<file path="src/rtl/decode_hazard_unit.sv">
// decode_hazard_unit: registered ID stage with a pending-write scoreboard,
// RAW stall, branch flush and HALT drain for the 16-bit core.
module decode_hazard_unit #(
    parameter int TRACK_DEPTH = 3,
    parameter int FWD_EN      = 0,
    parameter int STALL_CNT_W = 16
) (
    input  logic                   clk,
    input  logic                   rst,
    input  logic                   if_valid,
    input  logic [15:0]            if_instr,
    output logic                   if_ready,
    input  logic                   flush,
    output logic                   id_valid,
    output logic [15:0]            id_instr,
    output logic [2:0]             id_rs,
    output logic [2:0]             id_rt,
    output logic [2:0]             id_rd,
    output logic                   id_regwrt,
    output logic                   id_memread,
    output logic                   halt_done,
    output logic [STALL_CNT_W-1:0] stall_cnt
);

    localparam logic [15:0] NOP = 16'h0800;

    typedef enum logic [1:0] {
        RUN,
        DRAIN,
        HALTED
    } state_e;

    state_e                      state_q;
    logic [TRACK_DEPTH-1:0]      sb_v_q;
    logic [TRACK_DEPTH-1:0]      sb_ld_q;
    logic [TRACK_DEPTH-1:0][2:0] sb_rd_q;

    logic                   id_valid_q;
    logic [15:0]            id_instr_q;
    logic [2:0]             id_rs_q;
    logic [2:0]             id_rt_q;
    logic [2:0]             id_rd_q;
    logic                   id_regwrt_q;
    logic                   id_memread_q;
    logic                   halt_done_q;
    logic [STALL_CNT_W-1:0] stall_cnt_q;

    logic [4:0] op;
    logic [2:0] rs;
    logic [2:0] rt;
    logic [2:0] rd;

    logic is_i1, is_r, is_st, is_ld, is_stu, is_btr;
    logic is_br, is_lbi, is_slbi, is_jr, is_jal, is_jalr;
    logic is_halt;
    logic wr_en, use_rs, use_rt;
    logic hazard, run, issue, stall;

    assign op = if_instr[15:11];
    assign rs = if_instr[10:8];
    assign rt = if_instr[7:5];

    assign is_i1   = (op[4:2] == 3'b010) || (op[4:2] == 3'b101);
    assign is_r    = (op[4:1] == 4'b1101) || (op[4:2] == 3'b111);
    assign is_st   = (op == 5'b10000);
    assign is_ld   = (op == 5'b10001);
    assign is_stu  = (op == 5'b10011);
    assign is_btr  = (op == 5'b11001);
    assign is_br   = (op[4:2] == 3'b011);
    assign is_lbi  = (op == 5'b11000);
    assign is_slbi = (op == 5'b10010);
    assign is_jr   = (op == 5'b00101);
    assign is_jal  = (op == 5'b00110);
    assign is_jalr = (op == 5'b00111);
    assign is_halt = (op == 5'b00000);

    assign wr_en = is_i1 | is_r | is_ld | is_stu | is_btr
                 | is_lbi | is_slbi | is_jal | is_jalr;
    assign use_rs = is_i1 | is_r | is_st | is_ld | is_stu | is_btr
                  | is_br | is_slbi | is_jr | is_jalr;
    assign use_rt = is_r | is_st | is_stu;

    always_comb begin
        rd = if_instr[4:2];
        unique case (1'b1)
            is_r:                    rd = if_instr[4:2];
            is_i1, is_ld:            rd = if_instr[7:5];
            is_lbi, is_slbi, is_stu: rd = if_instr[10:8];
            is_jal, is_jalr:         rd = 3'd7;
            default:                 rd = if_instr[4:2];
        endcase
    end

    // With forwarding only a load sitting in ID/EX can't be bypassed.
    always_comb begin
        hazard = 1'b0;
        for (int i = 0; i < TRACK_DEPTH; i++) begin
            if (sb_v_q[i] &&
                ((use_rs && sb_rd_q[i] == rs) ||
                 (use_rt && sb_rd_q[i] == rt))) begin
                if (FWD_EN == 0 || (i == 0 && sb_ld_q[i]))
                    hazard = 1'b1;
            end
        end
        hazard = hazard && if_valid;
    end

    assign run   = (state_q == RUN);
    assign issue = if_valid && run && !flush && !hazard;
    assign stall = hazard && run && !flush;

    always_comb begin
        if (rst)
            if_ready = 1'b0;
        else if (flush)
            if_ready = 1'b1;
        else if (!run)
            if_ready = 1'b0;
        else
            if_ready = !hazard;
    end

    always_ff @(posedge clk or posedge rst) begin
        if (rst) begin
            state_q      <= RUN;
            sb_v_q       <= '0;
            sb_ld_q      <= '0;
            sb_rd_q      <= '0;
            id_valid_q   <= 1'b0;
            id_instr_q   <= NOP;
            id_rs_q      <= '0;
            id_rt_q      <= '0;
            id_rd_q      <= '0;
            id_regwrt_q  <= 1'b0;
            id_memread_q <= 1'b0;
            halt_done_q  <= 1'b0;
            stall_cnt_q  <= '0;
        end else begin
            sb_v_q[0]  <= issue && wr_en;
            sb_rd_q[0] <= rd;
            sb_ld_q[0] <= is_ld;
            for (int i = 1; i < TRACK_DEPTH; i++) begin
                sb_v_q[i]  <= sb_v_q[i-1];
                sb_rd_q[i] <= sb_rd_q[i-1];
                sb_ld_q[i] <= sb_ld_q[i-1];
            end

            if (issue) begin
                id_valid_q   <= 1'b1;
                id_instr_q   <= if_instr;
                id_rs_q      <= rs;
                id_rt_q      <= rt;
                id_rd_q      <= rd;
                id_regwrt_q  <= wr_en;
                id_memread_q <= is_ld;
            end else begin
                id_valid_q   <= 1'b0;
                id_instr_q   <= NOP;
                id_rs_q      <= '0;
                id_rt_q      <= '0;
                id_rd_q      <= '0;
                id_regwrt_q  <= 1'b0;
                id_memread_q <= 1'b0;
            end

            if (stall && stall_cnt_q != '1)
                stall_cnt_q <= stall_cnt_q + STALL_CNT_W'(1);

            halt_done_q <= (state_q == HALTED);

            case (state_q)
                RUN:
                    if (issue && is_halt)
                        state_q <= DRAIN;
                DRAIN:
                    if (sb_v_q == '0 && !id_valid_q)
                        state_q <= HALTED;
                default: ;
            endcase
        end
    end

    assign id_valid   = id_valid_q;
    assign id_instr   = id_instr_q;
    assign id_rs      = id_rs_q;
    assign id_rt      = id_rt_q;
    assign id_rd      = id_rd_q;
    assign id_regwrt  = id_regwrt_q;
    assign id_memread = id_memread_q;
    assign halt_done  = halt_done_q;
    assign stall_cnt  = stall_cnt_q;

endmodule
</file>
<file path="config.mk">
export PLATFORM = asap7
export DESIGN_NAME = decode_hazard_unit
export DESIGN_NICKNAME = d
export VERILOG_FILES = /design/src/rtl/decode_hazard_unit.sv
export SDC_FILE = /design/constraint.sdc
export NUM_CORES = 1
export LEC_CHECK = 0
export BUFFER_PORTS_ARGS = -buffer_cell BUFx2_ASAP7_75t_R
export CAP_MARGIN = 20
export CORE_AREA = 2 2 14.6 14.8
export CORNER = BC
export DETAILED_ROUTE_END_ITERATION = 12
export DIE_AREA = 0 0 16.6 16.8
export SYNTH_ARGS = -nofsm -noshare
export SYNTH_HDL_FRONTEND = slang
export SYNTH_SLANG_ARGS = --single-unit
</file>
<file path="constraint.sdc">
# times in ps, capacitances in fF
create_clock -name clk -period 420 [get_ports clk]
set_clock_uncertainty 10 [all_clocks]
set_input_delay 42 -clock clk [delete_from_list [all_inputs] [get_ports clk]]
set_output_delay 42 -clock clk [all_outputs]
set_load 10 [all_outputs]
</file>
==> impl_metrics.json, run 1 <==
{
  "ff_latch_area_um2": 19.7,
  "endpoint_kind": "output port",
  "grt_setup_unrepaired": "false",
  "cts-root-buf": "BUFx4",
  "fp.dieW_um": 16.6,
  "final_common_cell": "BUFx2",
  "top_usage_layer": "M3",
  "io_pins": 66,
  "relSlewSlack": 0.567,
  "netlist_area_um2": 38.8,
  "dr.pass1.iters": 4,
  "synth_cell_types": 31,
  "min_period_ps": 315,
  "timing.final.ws_setup_ps": 105,
  "post-route-drc-count": 0,
  "ant_nets": 0,
  "numCtsBuffers": 5,
  "rrSetupSlack_ps": 135,
  "viasPerCell": 5.53,
  "die_area_um2": 279,
  "dieHeight_um": 16.8,
  "fillerInstances": 734,
  "clock-sinks": 52,
  "setup_viol": 0,
  "grt_pass1_vias": 2469,
  "portBuffers": 65,
  "whs_path_depth": 2,
  "start_util": 0.249,
  "use_m4": 0.0200,
  "yosys_warnings": 1,
  "r2r_end": "stall_cnt[3]",
  "syn2layout_area_growth_pct": 24.3,
  "power.density_nw_per_um2": 9010,
  "grt_start_max_net_pins": 54,
  "cp-start-kind": "flip-flop",
  "final_max_slew_viol_count": 0,
  "routed_wl_um": 837,
  "avgSynthCellArea_um2": 0.153,
  "nNetsFinal": 388,
  "clk_latency_ps": 45,
  "use_m3": 0.0733,
  "maxCapViolations": 0,
  "fin_area_um2": 48.2,
  "antenna_cells": 0,
  "cts_resized": 0,
  "use_m2": 0.0729,
  "clk_pin_slew_worst_paths_ps": 21,
  "grt_pass1_wl_mm": 1.31,
  "dp_hpwl_um": 662,
  "core-area_um2": 156,
  "r2r_cells": 6,
  "hold_viol_final": 0,
  "synth-seq-area-share": 0.508,
  "period_share": 0.749,
  "fp-row-count": 46,
  "grt_overflow_total": 0,
  "drt_iter0_drc": 73,
  "drive_gt1_frac": 0.391,
  "postSynthCellCount": 254,
  "hp-start": "if_instr[11]",
  "synth_seq_cells": 52,
  "arrival_ps": 263,
  "holdCritPathClass": "in -> reg",
  "clockBufferDepth": 2,
  "holdPathEnd": "id_memread",
  "pre_cts_ws_ps": 136,
  "max_freq_mhz": 3180,
  "r2r_start": "stall_cnt[0]",
  "worstPathRequired_ps": 368,
  "final_cell_mix": "71 x BUFx2, 57 x INVx1, 52 x DFFASRHQNx1, 52 x TIEHIx1, 25 x AND2x2",
  "run_status": "finished clean",
  "p_leak_nw": 23.1,
  "fin_tns_setup_ps": 0,
  "cts_max_level": 2,
  "worst_pin_slew_ps": 139,
  "cts_tree": "built",
  "critPathMaxFanout": 3,
  "multiInputGateArea_um2": 15.0,
  "ir_drop_uv": 2710,
  "grt_usage": 0.0364,
  "place_congestion": 0.550,
  "worst-setup-path-type": "reg -> out",
  "post_drt_wl_per_cell_um": 1.82,
  "place_area_um2": 47.0,
  "vias": 2543
}
-- logic make-up (layout without fill, tap and decap cells) --
| logic type | after synthesis | count (layout) | share of synthesized area |
|---|---|---|---|
| xor+xnor | 30 | 30 | 0.127 |
| buf+inv | 73 | 136 | 0.104 |
| compound gates | 23 | 23 | 0.0695 |
| flops | 52 | 52 | 0.508 |
| other cells | 1 | 52 | 0.00113 |
| simple gates | 75 | 75 | 0.190 |
-- metal layers --
metal | wire length [µm] | up-vias
M6 | 0 | 0
M4 | 86 | 41
M2 | 311 | 1416
M5 | 41 | 0
M7 | 0 | -
M3 | 398 | 129
M1 | - | 957
-- state kept, by name (all words and copies together), names as in the netlist, 2 cells and up --
signal and count:
id_instr 12, stall_cnt 16, sb_v_q 3, id_rs 2, id_rd 3, id_rt 2, sb_rd_q 9, state_q 2
-- per-stage QoR --
step                power, W  hold slack [ps]  utilization  cells
floorplan           0.000304             26.8            -    305
global placement    0.000334             30.5        0.302    448
detailed placement  0.000335             30.5        0.302    448
CTS                 0.000440             3.11        0.310    460
global route        0.000452             2.13        0.310    460
finish              0.000434             3.69        0.310    460
-- layout make-up --
type                       count  share of cell area
inverter                      58              0.0529
clock buffer                   7              0.0169
tap                           92              0.0556
multi-input combinational    128               0.311
sequential                    52               0.409
tie                           52              0.0472
timing repair buffer          71               0.108
-- report_power, final --
group | switching (W) | internal, W | leakage [nW]
clock | 0.0000563 | 0.0000478 | 0.652
sequential | 0.0000192 | 0.000154 | 5.52
combinational | 0.0000973 | 0.0000594 | 16.9
total | 0.000173 | 0.000262 | 23.1
-- worst max-delay path, stage by stage (launching register included) --
cell,delay [ps]
DFFASRHQNx1,52
XNOR2x2,29
OR4x1,26
AO33x2,31
AND2x2,16
OA211x2,21
OA21x2,17
BUFx2,25
-- Yosys cell counts --
cell         instances  share of area
INVx1               57          0.064
DFFASRHQNx1         52           0.51
AND2x2              25          0.056
XNOR2x2             22          0.091
OR4x1               13          0.034
BUFx2               11          0.021
XNOR2x1              8          0.036
AO21x1               7          0.016
OR5x1                7          0.021
NOR2x1               6          0.014
OR3x1                5          0.011
NAND2x1              4         0.0090
OA211x2              4          0.012
OR3x2                4          0.011
AND3x1               3         0.0068
AND4x1               3         0.0079
AO221x1              3          0.011
BUFx6f               3          0.011
OA21x2               3         0.0079
OAI21x1              2         0.0060
OR2x2                2         0.0045
AO31x2               1         0.0060
AO32x1               1         0.0030
AO33x2               1         0.0038
BUFx12f              1         0.0068
INVx2                1         0.0015
NOR3x1               1         0.0041
NOR3x2               1         0.0075
OA22x2               1         0.0038
OR4x2                1         0.0030
TIEHIx1              1         0.0011
-- what timing repair did --
item | in CTS | in global routing
hold buffers | 5 | 0
setup endpoints to repair | 0 | 0
setup buffers | 0 | 0
hold endpoints to repair | 5 | 0
-- how the worst max path moves through the flow --
| stage | end | slack [ps] | cells after the start | start |
|---|---|---|---|---|
| 6_report | if_ready | 105 | 7 | sb_rd_q[3] |
| 3_3_place_gp | stall_cnt[3] | 139 | 7 | if_instr[5] |
| 2_1_floorplan | stall_cnt[2] | 158 | 7 | stall_cnt[0] |
| 5_1_grt | if_ready | 98 | 7 | sb_rd_q[3] |
| 4_1_cts | if_ready | 103 | 7 | sb_rd_q[3] |
| 3_5_place_dp | stall_cnt[3] | 136 | 7 | if_instr[6] |
(Power assumes the default switching activity.)
==> inputs of run 2 (changes only) <==
==> constraint.sdc (replaced) <==
# times in ps, capacitances in fF
create_clock -name clk -period 300 [get_ports clk]
set_clock_uncertainty 10 [all_clocks]
set_input_delay 30 -clock clk [delete_from_list [all_inputs] [get_ports clk]]
set_output_delay 30 -clock clk [all_outputs]
set_load 10 [all_outputs]
==> impl_metrics.json, run 2 (synthesized netlist as in run 1, its figures left out) <==
{
  "run_status": "finished clean",
  "grt_setup_unrepaired": "false",
  "worst_pin_slew_ps": 122,
  "io_pins": 66,
  "post_drt_wl_per_cell_um": 1.70,
  "final_cell_mix": "89 x BUFx2, 57 x INVx1, 52 x DFFASRHQNx1, 52 x TIEHIx1, 25 x AND2x2",
  "cts-root-buf": "BUFx4",
  "fin_tns_setup_ps": 0,
  "post-route-drc-count": 0,
  "clk_pin_slew_worst_paths_ps": 23,
  "worst-setup-path-type": "reg -> out",
  "grt_start_max_net_pins": 53,
  "fp.dieW_um": 16.6,
  "cp.buffers_inverters": 1,
  "place_area_um2": 47.3,
  "syn2layout_area_growth_pct": 30.8,
  "die_area_um2": 279,
  "setup_viol": 0,
  "cp_top_family": "compound AO/OA/AOI/OAI gates",
  "rrSetupSlack_ps": 29,
  "min_period_ps": 293,
  "drt_iter0_drc": 61,
  "final_max_slew_viol_count": 0,
  "fin_hold_ws_ps": 2.30,
  "grt_usage": 0.0362,
  "cp-start-kind": "flip-flop",
  "pre_cts_ws_ps": 31.5,
  "nNetsFinal": 419,
  "dr.pass1.iters": 2,
  "timing.final.ws_setup_ps": 7.29,
  "vias": 2612,
  "maxCapViolations": 0,
  "final_common_cell": "BUFx2",
  "grt_overflow_total": 0,
  "core-area_um2": 156,
  "ir_drop_uv": 2950,
  "clockBufferDepth": 2,
  "holdCritPathClass": "in -> reg",
  "fin_area_um2": 50.8,
  "drive_gt1_frac": 0.440,
  "routed_wl_um": 835,
  "relSlewSlack": 0.619,
  "max_freq_mhz": 3420,
  "dp_hpwl_um": 648,
  "p_leak_nw": 24.9,
  "arrival_ps": 253,
  "start_util": 0.249,
  "viasPerCell": 5.31,
  "ant_nets": 0,
  "r2r_start": "stall_cnt[1]",
  "endpoint": "if_ready",
  "total_power_w": 0.000626,
  "clock-sinks": 52,
  "antenna_cells": 0,
  "cp_cell_sequence": "XNOR2x2 > OR4x1 > AO33x2 > AND2x2 > OA211x2 > OA21x2 > BUFx6f",
  "clk_latency_ps": 44,
  "slowest_stage": "DFFASRHQNx1",
  "largest_reg_flops": 16,
  "period_share": 0.976,
  "dieHeight_um": 16.8,
  "worstPathRequired_ps": 260,
  "portBuffers": 65,
  "grt_pass1_wl_mm": 1.31,
  "cp.depth": 7,
  "startpoint": "sb_rd_q[2]",
  "endpoint_kind": "output port",
  "hold_viol_final": 0,
  "r2r_end": "stall_cnt[3]",
  "critPathMaxFanout": 3,
  "fp-row-count": 46,
  "power.density_nw_per_um2": 12300,
  "crit_path_max_incr_delay_ps": 50,
  "cts_tree": "built",
  "cts_max_level": 2,
  "r2r_cells": 6,
  "place_congestion": 0.535,
  "numCtsBuffers": 5,
  "grt_pass1_vias": 2501
}
## run 2: changes by cell type in the layout (fill, tap and decap cells not counted)
cell / previous run / this run
BUFx6f: 0 / 1
BUFx3: 1 / 13
BUFx8: 0 / 1
BUFx2: 71 / 89
INVx4: 0 / 1
BUFx12: 1 / 0
## run 2: tightest hold or removal path, delay by kind of cell
| kind | cells | cell delay [ps] |
|---|---|---|
| buf+inv | 2 | 27 |
| simple gates | 1 | 14 |
## run 2: area by class of cell
type                       count  area [µm²]
clock buffer                   7       0.758
clock inverter                 1      0.0875
fill                         718         105
inverter                      58        2.55
multi-input combinational    128        15.0
sequential                    52        19.7
tap                           92        2.68
tie                           52        2.27
timing repair buffer         102        7.70
## run 2: report_power, final
group          switching (W)  total (W)  internal [W]
Sequential         0.0000202   0.000236      0.000216
Clock              0.0000830   0.000145     0.0000616
Combinational       0.000147   0.000245     0.0000985
Total               0.000250   0.000626      0.000376
## run 2: worst min-delay path by stage
stage / from / endpoint / depth (start not counted)
global placement: sb_v_q[1] / sb_v_q[2] / 1
finish: if_instr[11] / id_memread / 3
CTS: if_instr[4] / sb_rd_q[2] / 3
detailed placement: sb_v_q[1] / sb_v_q[2] / 1
global route: if_instr[11] / id_memread / 3
floorplan: if_instr[11] / id_memread / 1
## run 2: repair_timing
item / 4_1_cts / 5_1_grt
endpoints found under the hold margin: 20 / 3
setup buffers: 6 / 3
setup endpoints to repair: 1 / 1
pin swaps: 0 / 1
resized for setup: 1 / 2
hold buffers: 21 / 3
gates cloned: 0 / 0
## run 2: routing by layer
| layer | vias to the layer above | global-route usage | wire length (µm) |
|---|---|---|---|
| M7 | - | 0 | 0 |
| M6 | 0 | 0 | 0 |
| M5 | 0 | 0.0101 | 37 |
| M4 | 39 | 0.0180 | 75 |
| M3 | 145 | 0.0731 | 408 |
| M2 | 1408 | 0.0747 | 312 |
| M1 | 1020 | - | - |
## run 2: stage by stage
step / cells / util
detailed placement: 451 / 0.304
finish: 492 / 0.326
CTS: 486 / 0.323
floorplan: 305 / -
global route: 492 / 0.326
global placement: 451 / 0.304
==> inputs of run 3 (changes only) <==
--- a/config.mk
+++ b/config.mk
@@ -7,10 +7,11 @@
 export LEC_CHECK = 0
 export BUFFER_PORTS_ARGS = -buffer_cell BUFx2_ASAP7_75t_R
 export CAP_MARGIN = 20
-export CORE_AREA = 2 2 14.6 14.8
+export CORE_AREA = 1 1 13.6 13.8
 export CORNER = BC
 export DETAILED_ROUTE_END_ITERATION = 12
-export DIE_AREA = 0 0 16.6 16.8
+export DIE_AREA = 0 0 14.6 14.8
 export SYNTH_ARGS = -nofsm -noshare
 export SYNTH_HDL_FRONTEND = slang
 export SYNTH_SLANG_ARGS = --single-unit
+export TNS_END_PERCENT = 100
==> impl_metrics.json, run 3 (synthesized netlist as in run 1, its figures left out) <==
{
  "fp-row-count": 47,
  "grt_pass1_wl_mm": 1.27,
  "cts_tree": "built",
  "post-route-drc-count": 0,
  "final_common_cell": "BUFx2",
  "nNetsFinal": 419,
  "endpoint_kind": "output port",
  "io_pins": 66,
  "numCtsBuffers": 5,
  "drive_gt1_frac": 0.440,
  "r2r_start": "sb_rd_q[5]",
  "utilization": 0.320,
  "dp_hpwl_um": 594,
  "largest_reg_flops": 16,
  "dieHeight_um": 14.8,
  "setup_viol": 0,
  "fp.dieW_um": 14.6,
  "period_share": 0.977,
  "startpoint": "sb_rd_q[5]",
  "worst_pin_slew_ps": 123,
  "grt_overflow_total": 0,
  "cts-root-buf": "BUFx4",
  "post_drt_wl_per_cell_um": 1.64,
  "p_leak_nw": 25.1,
  "dr.pass1.iters": 4,
  "clk_latency_ps": 44,
  "final_max_slew_viol_count": 0,
  "place_congestion": 0.532,
  "ir_drop_uv": 2700,
  "critPathMaxFanout": 3,
  "relSlewSlack": 0.615,
  "antenna_cells": 0,
  "viasPerCell": 5.37,
  "maxCapViolations": 0,
  "grt_usage": 0.0466,
  "arrival_ps": 253,
  "power.density_nw_per_um2": 12400,
  "fillerInstances": 731,
  "cts_max_level": 2,
  "ant_nets": 0,
  "hp-start": "if_instr[11]",
  "grt_pass1_vias": 2639,
  "max_freq_mhz": 3410,
  "start_util": 0.244,
  "worstPathRequired_ps": 260,
  "fin_tns_setup_ps": 0,
  "routed_wl_um": 808,
  "hold_viol_final": 0,
  "clock-sinks": 52,
  "holdCritPathClass": "in -> reg",
  "die_area_um2": 216,
  "drt_iter0_drc": 66,
  "portBuffers": 65,
  "core-area_um2": 159,
  "run_status": "finished clean",
  "vias": 2654,
  "worst-setup-path-type": "reg -> out",
  "syn2layout_area_growth_pct": 31.0,
  "min_period_ps": 293,
  "grt_start_max_net_pins": 53,
  "final_cell_mix": "89 x BUFx2, 57 x INVx1, 52 x DFFASRHQNx1, 52 x TIEHIx1, 25 x AND2x2",
  "grt_setup_unrepaired": "false",
  "cp-start-kind": "flip-flop",
  "clockBufferDepth": 2,
  "clk_pin_slew_worst_paths_ps": 22
}
==> run 3: timing repair <==
action / in CTS / in global routing
gates resized for setup: 1 / 2
setup buffers: 3 / 6
endpoints found under the hold margin: 20 / 3
pin swaps: 0 / 3
setup endpoints to repair: 1 / 1
hold buffers: 21 / 3
==> run 3: where the power goes <==
group / internal, W / leakage (nW) / switching, W
logic: 0.0000973 / 18.9 / 0.000146
registers: 0.000216 / 5.52 / 0.0000209
clock network: 0.0000617 / 0.641 / 0.0000859
total: 0.000375 / 25.1 / 0.000253
==> run 3: stage by stage <==
| stage | worst slack [ps] | power [W] | hold WS, ps | cell area (µm²) | cells |
|---|---|---|---|---|---|
| global route | 0.513 | 0.000652 | 2.02 | 50.8 | 494 |
| detailed placement | 28.7 | 0.000473 | 29.8 | 47.4 | 453 |
| floorplan | 38.3 | 0.000426 | 19.5 | 41.0 | 305 |
| finish | 6.98 | 0.000628 | 2.78 | 50.8 | 494 |
| global placement | 32.6 | 0.000470 | 29.6 | 47.4 | 453 |
| CTS | 0.670 | 0.000627 | 0.116 | 50.0 | 485 |
==> run 3: final cells by class <==
class	instances	area, µm²	area share
clock buffers	7	0.758	0.0149
clock inverters	1	0.0875	0.00172
inverters	58	2.55	0.0502
multi-input cells	128	15.0	0.295
flip-flops and latches	52	19.7	0.388
well taps	94	2.74	0.0539
tie cells	52	2.27	0.0448
repair buffers	102	7.70	0.152
==> run 3: final timing paths <==
check                      slack, ps  depth (start not counted)       endpoint
max in group asynchronous        212                          3   id_instr[11]
hold / removal                     3                          3     id_memread
hold reg to reg                   27                          1      sb_v_q[2]
setup reg to reg                  19                          8  stall_cnt[13]
min in group asynchronous         16                          3   stall_cnt[7]
setup / recovery                   7                          7       if_ready
==> run 3: per-layer routing <==
metal,vias up,GRT usage,wire length (µm)
M5,0,0.0171,44
M6,0,0,0
M7,-,0,0
M3,106,0.0971,404
M2,1483,0.0949,303
M1,1022,-,-
M4,43,0.0175,56
==> run 3: worst max-delay path, stage by stage (launching register included) <==
cell         delay (ps)
DFFASRHQNx1          51
XNOR2x2              28
OR4x1                24
AO33x2               31
AND2x2               17
OA211x2              21
OA21x2               19
BUFx6f               16
